$ cat config.mk
export PLATFORM = ihp-sg13g2
export DESIGN_NAME = cache_mem_arbiter
export DESIGN_NICKNAME = d
export VERILOG_FILES = /design/src/rtl/cache_mem_arbiter.sv
export SDC_FILE = /design/constraint.sdc
export NUM_CORES = 1
export LEC_CHECK = 0
export ABC_AREA = 1
export BUFFER_PORTS_ARGS = -buffer_cell sg13g2_buf_2
export CAP_MARGIN = 20
export CORE_AREA = 24 24 309 312
export CTS_BUF_LIST = sg13g2_buf_16
export DETAILED_ROUTE_END_ITERATION = 8
export DIE_AREA = 0 0 333 336
export PLACE_DENSITY = 0.39
export SETUP_SLACK_MARGIN = 0.5
export SYNTH_ARGS = -nofsm -noshare
export SYNTH_HDL_FRONTEND = slang
export SYNTH_SLANG_ARGS = --single-unit
$ cat constraint.sdc
create_clock -name clk -period 1.65 [get_ports clk]
set_clock_uncertainty 0.2 [all_clocks]
set_input_delay 0.165 -clock clk [delete_from_list [all_inputs] [get_ports clk]]
set_output_delay 0.165 -clock clk [all_outputs]
set_load 0.01 [all_outputs]
$ cat src/rtl/cache_mem_arbiter.sv
// Two-requester round-robin arbiter in front of a single 16B memory port.
// Responses are steered back using an in-order queue of issued requester IDs.
module cache_mem_arbiter #(
    parameter int p_depth = 4
) (
    input  logic         clk,
    input  logic         reset,

    input  logic [174:0] req0_msg,
    input  logic         req0_val,
    output logic         req0_rdy,
    output logic [144:0] resp0_msg,
    output logic         resp0_val,
    input  logic         resp0_rdy,

    input  logic [174:0] req1_msg,
    input  logic         req1_val,
    output logic         req1_rdy,
    output logic [144:0] resp1_msg,
    output logic         resp1_val,
    input  logic         resp1_rdy,

    output logic [174:0] mem_req_msg,
    output logic         mem_req_val,
    input  logic         mem_req_rdy,
    input  logic [144:0] mem_resp_msg,
    input  logic         mem_resp_val,
    output logic         mem_resp_rdy
);

    localparam int PW = $clog2(p_depth);
    localparam int CW = PW + 1;
    localparam logic [CW-1:0] LP_FULL = CW'(p_depth);

    logic               r_prio;
    logic               r_lock;
    logic               r_lock_id;
    logic [p_depth-1:0] r_queue;
    logic [PW-1:0]      r_enq_ptr;
    logic [PW-1:0]      r_deq_ptr;
    logic [CW-1:0]      r_count;

    logic w_full;
    logic w_empty;
    logic w_grant_val;
    logic w_grant;
    logic w_head;
    logic w_resp_en;
    logic w_req_fire;
    logic w_resp_fire;

    assign w_full  = (r_count == LP_FULL);
    assign w_empty = (r_count == '0);

    // Outputs are held quiet while reset is asserted so nothing fires into stale state.
    always_comb begin
        w_grant_val = 1'b0;
        w_grant     = 1'b0;
        if (!reset && !w_full) begin
            if (r_lock) begin
                w_grant_val = 1'b1;
                w_grant     = r_lock_id;
            end else if (req0_val && req1_val) begin
                w_grant_val = 1'b1;
                w_grant     = r_prio;
            end else if (req0_val) begin
                w_grant_val = 1'b1;
                w_grant     = 1'b0;
            end else if (req1_val) begin
                w_grant_val = 1'b1;
                w_grant     = 1'b1;
            end
        end
    end

    assign mem_req_msg = !w_grant_val ? '0 : (w_grant ? req1_msg : req0_msg);
    assign mem_req_val = w_grant_val && (w_grant ? req1_val : req0_val);
    assign req0_rdy    = w_grant_val && !w_grant && mem_req_rdy;
    assign req1_rdy    = w_grant_val &&  w_grant && mem_req_rdy;

    assign w_head    = r_queue[r_deq_ptr];
    assign w_resp_en = !reset && !w_empty;

    assign resp0_val    = w_resp_en && !w_head && mem_resp_val;
    assign resp1_val    = w_resp_en &&  w_head && mem_resp_val;
    assign resp0_msg    = (w_resp_en && !w_head) ? mem_resp_msg : '0;
    assign resp1_msg    = (w_resp_en &&  w_head) ? mem_resp_msg : '0;
    assign mem_resp_rdy = w_resp_en && (w_head ? resp1_rdy : resp0_rdy);

    assign w_req_fire  = mem_req_val && mem_req_rdy;
    assign w_resp_fire = mem_resp_val && mem_resp_rdy;

    always_ff @(posedge clk) begin
        if (reset) begin
            r_prio    <= 1'b0;
            r_lock    <= 1'b0;
            r_lock_id <= 1'b0;
            r_queue   <= '0;
            r_enq_ptr <= '0;
            r_deq_ptr <= '0;
            r_count   <= '0;
        end else begin
            // Lock pins the stalled grant so the memory-side message stays stable.
            if (mem_req_val && !mem_req_rdy) begin
                r_lock    <= 1'b1;
                r_lock_id <= w_grant;
            end
            if (w_req_fire) begin
                r_lock             <= 1'b0;
                r_prio             <= ~w_grant;
                r_queue[r_enq_ptr] <= w_grant;
                r_enq_ptr          <= r_enq_ptr + PW'(1);
            end
            if (w_resp_fire) begin
                r_deq_ptr <= r_deq_ptr + PW'(1);
            end
            case ({w_req_fire, w_resp_fire})
                2'b10:   r_count <= r_count + CW'(1);
                2'b01:   r_count <= r_count - CW'(1);
                default: r_count <= r_count;
            endcase
        end
    end

    a_no_resp_when_empty: assert property (
        @(posedge clk) disable iff (reset) !(mem_resp_val && w_empty)
    ) else $error("memory response arrived with empty ID queue");

endmodule

-- Word level (Yosys, flattened, before mapping)
Cells that the tools add are included.
- eq/ne operators: 3
- bitwise operators: 1
- reductions and logical operators: 26
- multiplexer cells: 21
- add/subtract/negate cells: 4
- order comparisons: 3
- operators by type and width (cell ; number):
    175-bit two-way mux ; 2
    145-bit two-way mux ; 2
    1-bit logical AND ; 17
    1-bit two-way mux ; 13
    1-bit logical NOT ; 6
    2-bit by 3-bit less-than comparator with 1-bit output, second input constant ; 2
    3-bit one-hot mux with 2 select lines ; 1
    2-bit by 1-bit adder with 2-bit output, second input constant ; 2
    4-bit bitwise mux ; 1
    3-bit by 1-bit adder with 3-bit output, second input constant ; 1
    3-bit == test, second input constant ; 1
    3-bit logical NOT ; 1
    3-bit by 1-bit subtractor with 3-bit output, second input constant ; 1
    1-bit binary-select mux with 2-bit select ; 1
    1-bit demux with 2-bit select ; 1
    2-bit by 1-bit == test with 1-bit output, second input constant ; 1
    2-bit == test, second input constant ; 1
    2-bit by 1-bit >= comparator with 1-bit output, second input constant ; 1
    2-bit nonzero test ; 1
    2-bit OR reduction ; 1
    1-bit NOT ; 1
- register bits: 14
- input port bits: 503

-- Longest topological paths before layout
Gate-level depths: netlist of the first run.
- depth after elaboration: 10
- depth in mapped cells: 14

-- Worst setup path before layout of the first run
OpenSTA, ideal clock, no wires.
- path type: register to register
- from: register r_count[1]
- to: register r_count[2]
- arrival: 1.087 ns
- slack: 0.245 ns
- required time: 1.332 ns
- clock period less this slack: 1.405 ns
- setup time: 0.118 ns
- stages on the path, launching flop included: 12
- path through: dfrbpq_1 -> nor2_2 -> nand2_2 -> nand2_2 -> nor2b_2 -> buf_4 -> nand2_2 -> nor3_2 -> nand3_1 -> nand2_1 -> nand2_1 -> nor2b_2
- longest elaborated chain between the ends: 9
- elaborated cells on any way between the ends: 19
- those cells by class: add/sub: 2; eq/ne: 3; mux: 4; reduce/logical: 10
- RTL lines (element ; line ; text):
    start, declared ; 41 ; logic [CW-1:0] r_count;
    start signal, assigned ; 118 ; 2'b10: r_count <= r_count + CW'(1);
    start signal, assigned ; 119 ; 2'b01: r_count <= r_count - CW'(1);
    start signal, assigned ; 120 ; default: r_count <= r_count;
    3-bit == test ; 52 ; assign w_full = (r_count == LP_FULL);
    1-bit logical NOT ; 59 ; if (!reset && !w_full) begin
    1-bit logical AND ; 59 ;
    1-bit two-way mux ; 59 ;
    1-bit two-way mux ; 77 ; assign mem_req_val = w_grant_val && (w_grant ? req1_val : req0_val);
    1-bit logical AND ; 77 ;
    1-bit logical AND ; 90 ; assign w_req_fire = mem_req_val && mem_req_rdy;
    2-bit by 1-bit == test with 1-bit output / 2-bit == test (equally long branches) ; 117 ; case ({w_req_fire, w_resp_fire})
    3-bit one-hot mux with 2 select lines / 2-bit nonzero test (equally long branches) ; - ;
Parallel ways exist; a longest one is shown, timed or not.
A chain may end at the register's enable or synchronous reset.

-- Worst setup path in the final report of the first run
- from: register r_deq_ptr[0]
- to: output port resp1_msg[113]
- longest elaborated chain between the ends: 4
- RTL lines (element ; line ; text):
    start, declared ; 40 ; logic [PW-1:0] r_deq_ptr;
    start signal, assigned ; 115 ; r_deq_ptr <= r_deq_ptr + PW'(1);
    1-bit binary-select mux with 2-bit select ; 81 ; assign w_head = r_queue[r_deq_ptr];
    1-bit two-way mux (not written as such) ; 81 ;
    1-bit logical AND ; 87 ; assign resp1_msg = (w_resp_en && w_head) ? mem_resp_msg : '0;
    145-bit two-way mux ; 87 ;
    end, declared ; 19 ; output logic [144:0] resp1_msg,
No other way between the ends. The select of a mux whose other input is x is not followed.

==> flow_summary.yaml, run 1 <==
outcome:
  status: "finished clean"
power:
  sw_frac_of_total_pct: 40.5
  p_clk_share_pct: 8.0
  p_sw_mw: 1.86
  total_power_mw: 4.59
  vdd_drop_max_uv: 5800
  pwr-share-comb_pct: 80.9
  p_leak_nw: 3700
  p_seq_share_pct: 11.0
  p_int_mw: 2.73
  power-per-cell-area_nw_per_um2: 184
critical_path:
  cp-end-kind: "output port"
  max_stage_delay_ns: 0.20
  cp_slowest_cell: "dfrbpq_2"
  crit_type: "flip-flop to output port"
  cp_max_fo: 6
  path_common_cell: "buf_8"
  cp.arrival_ns: 1.16
  start_kind: "flip-flop"
  worstPathCellList: "inv_4 -> nand2_2 -> nor2b_2 -> nor2_2 -> nand2_2 -> buf_8 -> buf_8 -> buf_8 -> buf_16 -> nor2_2 -> buf_2"
  crit_required_ns: 1.28
synthesis:
  synth_common_cells: "336 x inv_1, 303 x nor2_1, 181 x a21oi_1"
  ys_ff_latch: 14
  synth.most_common_cell: "inv_1"
  ys.warnings.count: 1
  synth_top_area_share_pct: 23.4
  syn_area_per_cell_sq_um: 7.98
  syn-cell-area_sq_um: 9410
  ys.flop_type: "dfrbpq_1"
  syn_inst: 1179
  synth_area_leaders: "nor2_1 23%, inv_1 19%, a21oi_1 17%, o21ai_1 17%, dfrbpq_1 7.3%"
  seq_area_frac_synth_pct: 7.29
  yosys.cell_types.count: 22
  yosysTopAreaCell: "nor2_1"
layout:
  seqCellArea_sq_um: 695
  drive_above_1_share_pct: 64.4
  syn_to_final_growth_pct: 166
  nFillCells: 5729
  design_area_sq_um: 25000
  diodes: 0
  fin_nets: 2810
  multiInputGateArea_sq_um: 7330
global_routing:
  grt_pass1_vias: 11600
  overflow: 0
  grt_pass1_wl_mm: 119
  antenna_found_initial: 0
  grt_max_degree: 9
  grt_use_total_pct: 10.2
clock_network:
  clk_latency_ns: 0.12
  numCtsBuffers: 3
  cts.sinks: 14
  clockBufferDepth: 2
  htreeDepth: 1
  clk_pin_slew_ns: 0.02
  cts_tree: "built"
  root_buffer: "buf_16"
timing:
  slew-limit-headroom_pct: 92.4
  max_freq_mhz: 654
  setup_viol_count_final: 0
  worst_pin_slew_ns: 0.190
  layout_min_cycle_time_ns: 1.53
  hold_viol_final: 0
  timing.hold.ws_ns: 0.0650
  tns_ns: 0
  post-route-period-util_pct: 92.6
  rsz0062_at_grt: "yes"
  drv_fanout: 0
  slew_viol_final: 0
drt:
  top_layer: "Metal5"
  drt_pass1_iterations: 4
  vias: 11800
  wl_per_cell_um: 41.1
  drtIter0Drc: 950
  drt-metal2-wl_mm: 45.3
  wl_metal3_mm: 45.9
  drc: 0
  wl_metal4_mm: 3.20
  drt-vias-per-instance: 5.14
  ant_nets: 0
  wl_mm: 94.7
floorplanning:
  well_tap_count: 0
  initial_core_util_pct: 11.7
  ioPinCount: 974
  die_h_um: 336
  die_width_um: 333
  coreArea_sq_um: 80700
  dieArea_sq_um: 112000
  rows: 75
placed_design:
  routabilityCongestion: 0.718
  dpl_cell_area_sq_um: 20000
  portBuffers: 973
  hpwl_mm: 86.5
min_path:
  min_path_type: "primary input to flip-flop"
flow_run:
  cap_viol_max_count: 0
## worst paths after layout
kind / endpoint / slack [ns] / startpoint / cells after the start
max: resp1_msg[113] / 0.12 / r_deq_ptr[0] / 11
min: r_enq_ptr[0] / 0.06 / reset / 2
max reg2reg: r_count[0] / 0.15 / r_count[1] / 14
min reg2reg: r_queue[2] / 0.11 / r_queue[2] / 2
## cells in the final DEF (no fill, tap or decap)
| cell type | count |
|---|---|
| buf_8 | 113 |
| inv_1 | 333 |
| inv_4 | 2 |
| buf_2 | 952 |
| buf_1 | 62 |
| buf_4 | 11 |
| nand3b_1 | 2 |
| nand2_2 | 23 |
| inv_2 | 6 |
| dfrbpq_2 | 5 |
| tiehi | 14 |
| nor2b_1 | 1 |
| nor2b_2 | 4 |
| buf_16 | 68 |
| nor2_1 | 81 |
| dfrbpq_1 | 9 |
| nand3_1 | 8 |
| nor3_1 | 4 |
| nand2_1 | 13 |
| a22oi_1 | 4 |
| inv_8 | 1 |
| o21ai_1 | 178 |
| nor2_2 | 228 |
| a21oi_1 | 112 |
| nor3_2 | 3 |
| a21oi_2 | 69 |
## routing by layer
layer,vias up,track usage (%)
Metal1,5768,-
Metal2,5734,22.8
Metal3,338,17.9
Metal5,-,0.179
Metal4,8,0.461
## flip-flops by register name (all words and copies together), names as in the netlist
name / cells
r_enq_ptr: 2
r_prio: 1
r_lock: 1
r_deq_ptr: 2
r_queue: 4
r_lock_id: 1
r_count: 3
## cells by family (layout without fill, tap and decap cells)
family / count (synthesis) / in the layout / share of synthesized area (%)
buffers and inverters: 434 / 1548 / 27.9
DFF: 14 / 14 / 7.29
and+or+nand+nor: 367 / 367 / 29.7
AOI/OAI and AO/OA: 363 / 363 / 35.1
other: 1 / 14 / 0.0771
## timing repair
action	4_1_cts	5_1_grt
setup buffers	26	33
hold buffers	0	0
gates resized for setup	269	258
setup endpoints to repair	485	485
pin swaps	21	30
endpoints found under the hold margin	0	0
## per-stage QoR
step	instances	utilization [%]	worst slack [ns]
5_1_grt	2306	31.0	0.0143
2_1_floorplan	1192	-	0.251
4_1_cts	2273	27.6	0.112
3_3_place_gp	2243	24.7	-0.0183
6_report	2306	31.0	0.122
3_5_place_dp	2243	24.7	-0.0280
## final cells by class
class	instances	area share [%]
multi-input cells	730	29.3
inverters	341	7.56
tie cells	14	0.406
flip-flops and latches	14	2.78
repair buffers	1203	59.4
clock buffers	3	0.544
clock inverters	1	0.0218
## worst max-delay path, delay by kind of cell (launching register included)
family / cells / cell delay (ns)
simple gates: 5 / 0.35
buf+inv: 6 / 0.49
flops: 1 / 0.20
## power by group through the flow
stage               Combinational (mW)  Sequential, mW  Clock (mW)
floorplan                         1.06           0.506           0
global placement                  2.64           0.509           0
detailed placement                2.62           0.509           0
CTS                               3.09           0.505       0.372
global route                      3.94           0.508       0.384
finish                            3.72           0.506       0.369
Note: power is estimated with default switching activity, not from simulation.
==> run 2, diff against run 1 <==
Settings changed: CORE_AREA 24 24 309 312 to 25 25 310 313, DIE_AREA 0 0 333 336 to 0 0 335 338, RECOVER_POWER set to 25.
==> flow_summary.yaml, run 2 (synthesized netlist as in run 1, its figures left out) <==
timing:
  drv_fanout: 0
  slew-limit-headroom_pct: 92.1
  tns_ns: 0
  hold_viol_final: 0
  layout_min_cycle_time_ns: 1.56
  max_freq_mhz: 641
  slew_viol_final: 0
  setup_viol_count_final: 0
  worst_pin_slew_ns: 0.197
  timing.hold.ws_ns: 0.101
  rsz0062_at_grt: "yes"
  post-route-period-util_pct: 94.5
clock_network:
  clk_latency_ns: 0.12
  htreeDepth: 1
  clockBufferDepth: 2
  numCtsBuffers: 3
  cts.sinks: 14
  cts_tree: "built"
  clk_pin_slew_ns: 0.02
  root_buffer: "buf_16"
layout:
  largest_register_ffs: 4
  seqCellArea_sq_um: 695
  fin_nets: 2828
  syn_to_final_growth_pct: 177
  mostFrequentLayoutCells: "933 x buf_2, 334 x inv_1, 248 x nor2_2"
  final-instance-count-excl-fill: 2324
  design_area_sq_um: 26100
  diodes: 0
  regMostFlops: "r_queue"
  nFillCells: 5614
  largestRegisters: "r_queue x4, r_count x3"
  multiInputGateArea_sq_um: 7330
  drive_above_1_share_pct: 65.0
  final_common_cell: "buf_2"
  final_util_pct: 32.4
flow_run:
  cap_viol_max_count: 0
placed_design:
  routabilityCongestion: 0.721
  portBuffers: 973
  dp_cells: 2249
  dpl_cell_area_sq_um: 20200
  hpwl_mm: 86.1
critical_path:
  max_stage_delay_ns: 0.18
  start_kind: "flip-flop"
  cp-end-kind: "output port"
  cp_max_fo: 7
  worst_r2r_endpoint: "r_count[0]"
  r2r_start: "r_deq_ptr[0]"
  path_buf_inv: 5
  crit_family: "buffers and inverters"
  worstSetupStartpoint: "r_count[0]"
  worst-r2r-setup-slack_ns: 0.11
  crit_type: "flip-flop to output port"
  crit_required_ns: 1.28
  reg2regPathDepth: 15
  cp.arrival_ns: 1.19
  cp_slowest_cell: "dfrbpq_2"
  worstPathCellList: "nor2_2 -> buf_2 -> nand2_2 -> nand2_2 -> nor2b_2 -> buf_8 -> buf_16 -> buf_2 -> o21ai_1 -> a21oi_1 -> buf_2"
  path_common_cell: "buf_2"
floorplanning:
  die_width_um: 335
  well_tap_count: 0
  dieArea_sq_um: 113000
  rows: 75
  die_h_um: 338
  coreArea_sq_um: 80600
  initial_core_util_pct: 11.7
  ioPinCount: 974
global_routing:
  grt_use_total_pct: 9.99
  grt_pass1_wl_mm: 117
  grt_max_degree: 9
  antenna_found_initial: 3
  grt_pass1_vias: 11700
  overflow: 0
drt:
  vias: 11800
  wl_per_cell_um: 40.6
  wl_mm: 94.4
  drtIter0Drc: 926
  ant_nets: 0
  drt-vias-per-instance: 5.06
  drt_pass1_iterations: 4
  drc: 0
min_path:
  holdPathStages: 2
  hold_start: "r_lock_id"
  min_to: "r_lock_id"
  min_path_type: "flip-flop to flip-flop"
outcome:
  status: "finished clean"
power:
  p_leak_nw: 3660
  power-per-cell-area_nw_per_um2: 183
  vdd_drop_max_uv: 4790
-- run 2: changes by cell type in the layout (fill, tap and decap cells not counted), sizes merged --
| cell | before | now |
|---|---|---|
| buf | 1206 | 1224 |
-- run 2: worst max path at each step --
stage	to	slack, ns	cells after the start
6_report	mem_req_msg[31]	0.09	11
4_1_cts	resp1_msg[99]	0.06	10
5_1_grt	mem_req_msg[21]	-0.01	11
3_5_place_dp	mem_req_msg[1]	-0.12	13
3_3_place_gp	mem_req_msg[1]	0.07	12
2_1_floorplan	r_count[2]	0.25	12
-- run 2: area by class of cell --
class	instances	area share, %
clock buffer	3	0.522
clock inverter	1	0.0209
inverter	341	7.25
multi-input combinational	730	28.1
sequential	14	2.66
tie	14	0.390
timing repair buffer	1221	61.0
-- run 2: repair_timing --
| action | 4_1_cts | 5_1_grt |
|---|---|---|
| hold buffers | 0 | 0 |
| endpoints found under the setup margin | 485 | 485 |
| setup buffers | 34 | 37 |
| resized for setup | 251 | 333 |
| pin swaps | 27 | 40 |
-- run 2: worst register-to-register path, stage delays in order (launching register included) --
cell and delay, ns:
dfrbpq_2 0.21, inv_4 0.04, nand2_2 0.04, nor2b_1 0.08, nor2_2 0.08, buf_1 0.08, buf_1 0.06, buf_1 0.06
nand3_1 0.11, nand2_2 0.06, nand2_2 0.10, nand2_2 0.07, nor2b_2 0.12, nand2_2 0.05, nand2_2 0.04, nor2_2 0.03
-- run 2: layer usage --
metal / vias up / wire, um / track usage (%) / share of wire, %
Metal1: 5822 / - / - / -
Metal2: 5635 / 45400 / 22.3 / 48
Metal3: 281 / 45700 / 17.7 / 48
Metal4: 12 / 2880 / 0.280 / 3.1
Metal5: - / 354 / 0.0603 / 0.38
-- run 2: report_power, final --
group / internal, mW / switching (mW)
clock: 0.267 / 0.0959
sequential: 0.494 / 0.0112
combinational: 2.12 / 1.79
total: 2.88 / 1.90
-- run 2: through the flow --
stage	power [mW]	setup WS [ns]
3_3_place_gp	3.19	0.0672
6_report	4.78	0.0911
3_5_place_dp	3.17	-0.121
5_1_grt	5.02	-0.0101
2_1_floorplan	1.57	0.251
4_1_cts	4.06	0.0573
==> run 3, diff against run 2 <==
Settings changed: ABC_AREA 1 to unset, CORE_AREA 25 25 310 313 to 25 25 308 311, DIE_AREA 0 0 335 338 to 0 0 333 336, SKIP_LAST_GASP set to 1.
==> flow_summary.yaml, run 3 <==
layout:
  nFillCells: 5324
  final_common_cell: "buf_2"
  final_util_pct: 35.4
  fin_nets: 2688
  multiInputGateArea_sq_um: 9390
  drive_above_1_share_pct: 74.5
  largestRegisters: "r_queue x4, r_count x3"
  seqCellArea_sq_um: 699
  syn_to_final_growth_pct: 204
  diodes: 0
  largest_register_ffs: 4
  regMostFlops: "r_queue"
  mostFrequentLayoutCells: "912 x buf_2, 284 x and2_1, 233 x nand2_2"
placed_design:
  portBuffers: 973
  hpwl_mm: 81.0
  pre_cts_slack_ns: -0.0550
  routabilityCongestion: 0.727
floorplanning:
  ioPinCount: 974
  dieArea_sq_um: 112000
  well_tap_count: 0
  die_h_um: 336
  rows: 75
  coreArea_sq_um: 80000
  die_width_um: 333
  initial_core_util_pct: 11.6
power:
  power-per-cell-area_nw_per_um2: 156
  p_leak_nw: 3600
  vdd_drop_max_uv: 8480
timing:
  max_freq_mhz: 633
  rsz0062_at_grt: "yes"
  post-route-period-util_pct: 95.8
  worst_pin_slew_ns: 0.262
  drv_fanout: 0
  tns_ns: 0
  slew-limit-headroom_pct: 89.6
  hold_viol_final: 0
  layout_min_cycle_time_ns: 1.58
  slew_viol_final: 0
  setup_viol_count_final: 0
  setup_ws_ns: 0.0697
min_path:
  min_path_type: "flip-flop to flip-flop"
  min_to: "r_queue[2]"
  hold_start: "r_queue[2]"
  holdPathStages: 2
global_routing:
  grt_max_degree: 9
  grt_pass1_wl_mm: 114
  overflow: 0
  grt_pass1_vias: 11400
  antenna_found_initial: 0
  grt_use_total_pct: 9.67
clock_network:
  root_buffer: "buf_16"
  numCtsBuffers: 3
  clk_latency_ns: 0.13
  clk_pin_slew_ns: 0.02
  postCtsHoldBufs: 0
  cts_tree: "built"
  cts.sinks: 14
  htreeDepth: 1
  clockBufferDepth: 2
drt:
  drt-metal2-wl_mm: 47.1
  wl_per_cell_um: 41.2
  ant_nets: 0
  drt-vias-per-instance: 5.12
  drtIter0Drc: 648
  vias: 11200
  wl_metal4_mm: 2.61
  drc: 0
  drt_pass1_iterations: 5
  wl_mm: 90.0
  wl_metal3_mm: 40.2
synthesis:
  yosys.cell_types.count: 31
  syn_area_per_cell_sq_um: 9.13
  synth_common_cells: "357 x nand2_1, 295 x and2_1, 183 x a21oi_1"
  syn-cell-area_sq_um: 9310
  synth_top_area_share_pct: 28.7
  synth_area_leaders: "and2_1 29%, nand2_1 28%, a21oi_1 18%, buf_2 7.8%, dfrbpq_1 7.4%"
  ys_ff_latch: 14
  yosysTopAreaCell: "and2_1"
  syn_inst: 1020
  synth.most_common_cell: "nand2_1"
  ys.flop_type: "dfrbpq_1"
  ys.warnings.count: 1
  seq_area_frac_synth_pct: 7.37
critical_path:
  crit_required_ns: 1.45
  cp-end-kind: "flip-flop"
  cp_max_fo: 2
  worst_r2r_endpoint: "r_count[1]"
  reg2regPathDepth: 17
  r2r_start: "r_count[0]"
  cp.arrival_ns: 1.38
  start_kind: "flip-flop"
  path_common_cell: "buf_1"
  worstPathCellList: "nor2_2 -> buf_1 -> buf_1 -> buf_1 -> buf_1 -> buf_1 -> buf_1 -> buf_1 -> buf_1 -> buf_1 -> buf_1 -> buf_1 -> buf_1 -> buf_1 -> buf_1 -> nand2_2 -> nand4_1"
  crit_type: "flip-flop to flip-flop"
  max_stage_delay_ns: 0.19
  worst-r2r-setup-slack_ns: 0.07
  cp_slowest_cell: "dfrbpq_2"
outcome:
  status: "finished clean"
flow_run:
  cap_viol_max_count: 0
==> run 3: cell types whose count changed after synthesis, sizes merged, moves of 4 or more <==
cell,delta
a21o,+4
and2,+295
buf,+8
inv,-328
nand2,+322
nand4,+8
nor2,-303
o21ai,-173
==> run 3: layout make-up <==
| cell class | count | area share (%) |
|---|---|---|
| clock buffers | 3 | 0.480 |
| clock inverters | 1 | 0.0192 |
| inverters | 13 | 0.250 |
| multi-input cells | 891 | 33.2 |
| flip-flops and latches | 14 | 2.47 |
| tie cells | 14 | 0.359 |
| repair buffers | 1248 | 63.3 |
==> run 3: how the worst max path moves through the flow <==
stage | depth (start not counted) | end | startpoint | slack [ns]
floorplan | 6 | r_count[1] | r_deq_ptr[0] | 0.35
finish | 17 | r_count[1] | r_count[0] | 0.07
CTS | 7 | resp1_msg[110] | r_deq_ptr[0] | 0.05
global route | 17 | r_count[1] | r_count[0] | -0.02
global placement | 10 | mem_req_msg[174] | req0_val | -0.006
detailed placement | 9 | mem_req_msg[118] | r_count[0] | -0.06
==> run 3: cell families after synthesis <==
group                  share of synthesized area, %
other                                        0.0780
AND/OR/NAND/NOR                                60.7
multiplexers                                  0.624
XOR/XNOR                                      0.156
flip-flops                                     7.37
buffers and inverters                          11.4
AO/OA/AOI/OAI                                  19.6
==> run 3: repair_timing <==
action | CTS | global route
pin swaps | 107 | 149
gates cloned | 0 | 0
endpoints found under the setup margin | 485 | 485
resized for setup | 346 | 317
hold endpoints to repair | 0 | 0
setup buffers | 61 | 38
==> run 3: routing by layer <==
metal / share of wire (%) / GRT usage, %
Metal2: 52 / 23.1
Metal3: 45 / 15.8
Metal5: 0.021 / 0
Metal4: 2.9 / 0.610
==> run 3: power breakdown <==
group	switching (mW)	internal [mW]
clock	0.102	0.267
sequential	0.00810	0.484
combinational	1.45	2.11
==> run 3: critical path: cells and delay by family, from the launching register on <==
family	cells	cell delay, ns
buffers and inverters	14	0.90
flip-flops	1	0.19
AND/OR/NAND/NOR	3	0.17
==> run 3: per-stage QoR <==
stage | cell area, sq um | hold slack, ns | instances | power [mW]
2_1_floorplan | 12300 | 0.0738 | 1033 | 1.70
3_3_place_gp | 20700 | 0.0894 | 2079 | 2.79
3_5_place_dp | 20700 | 0.0930 | 2081 | 2.79
4_1_cts | 24600 | 0.0856 | 2146 | 3.82
5_1_grt | 28300 | 0.119 | 2184 | 4.64
6_report | 28300 | 0.0997 | 2184 | 4.43
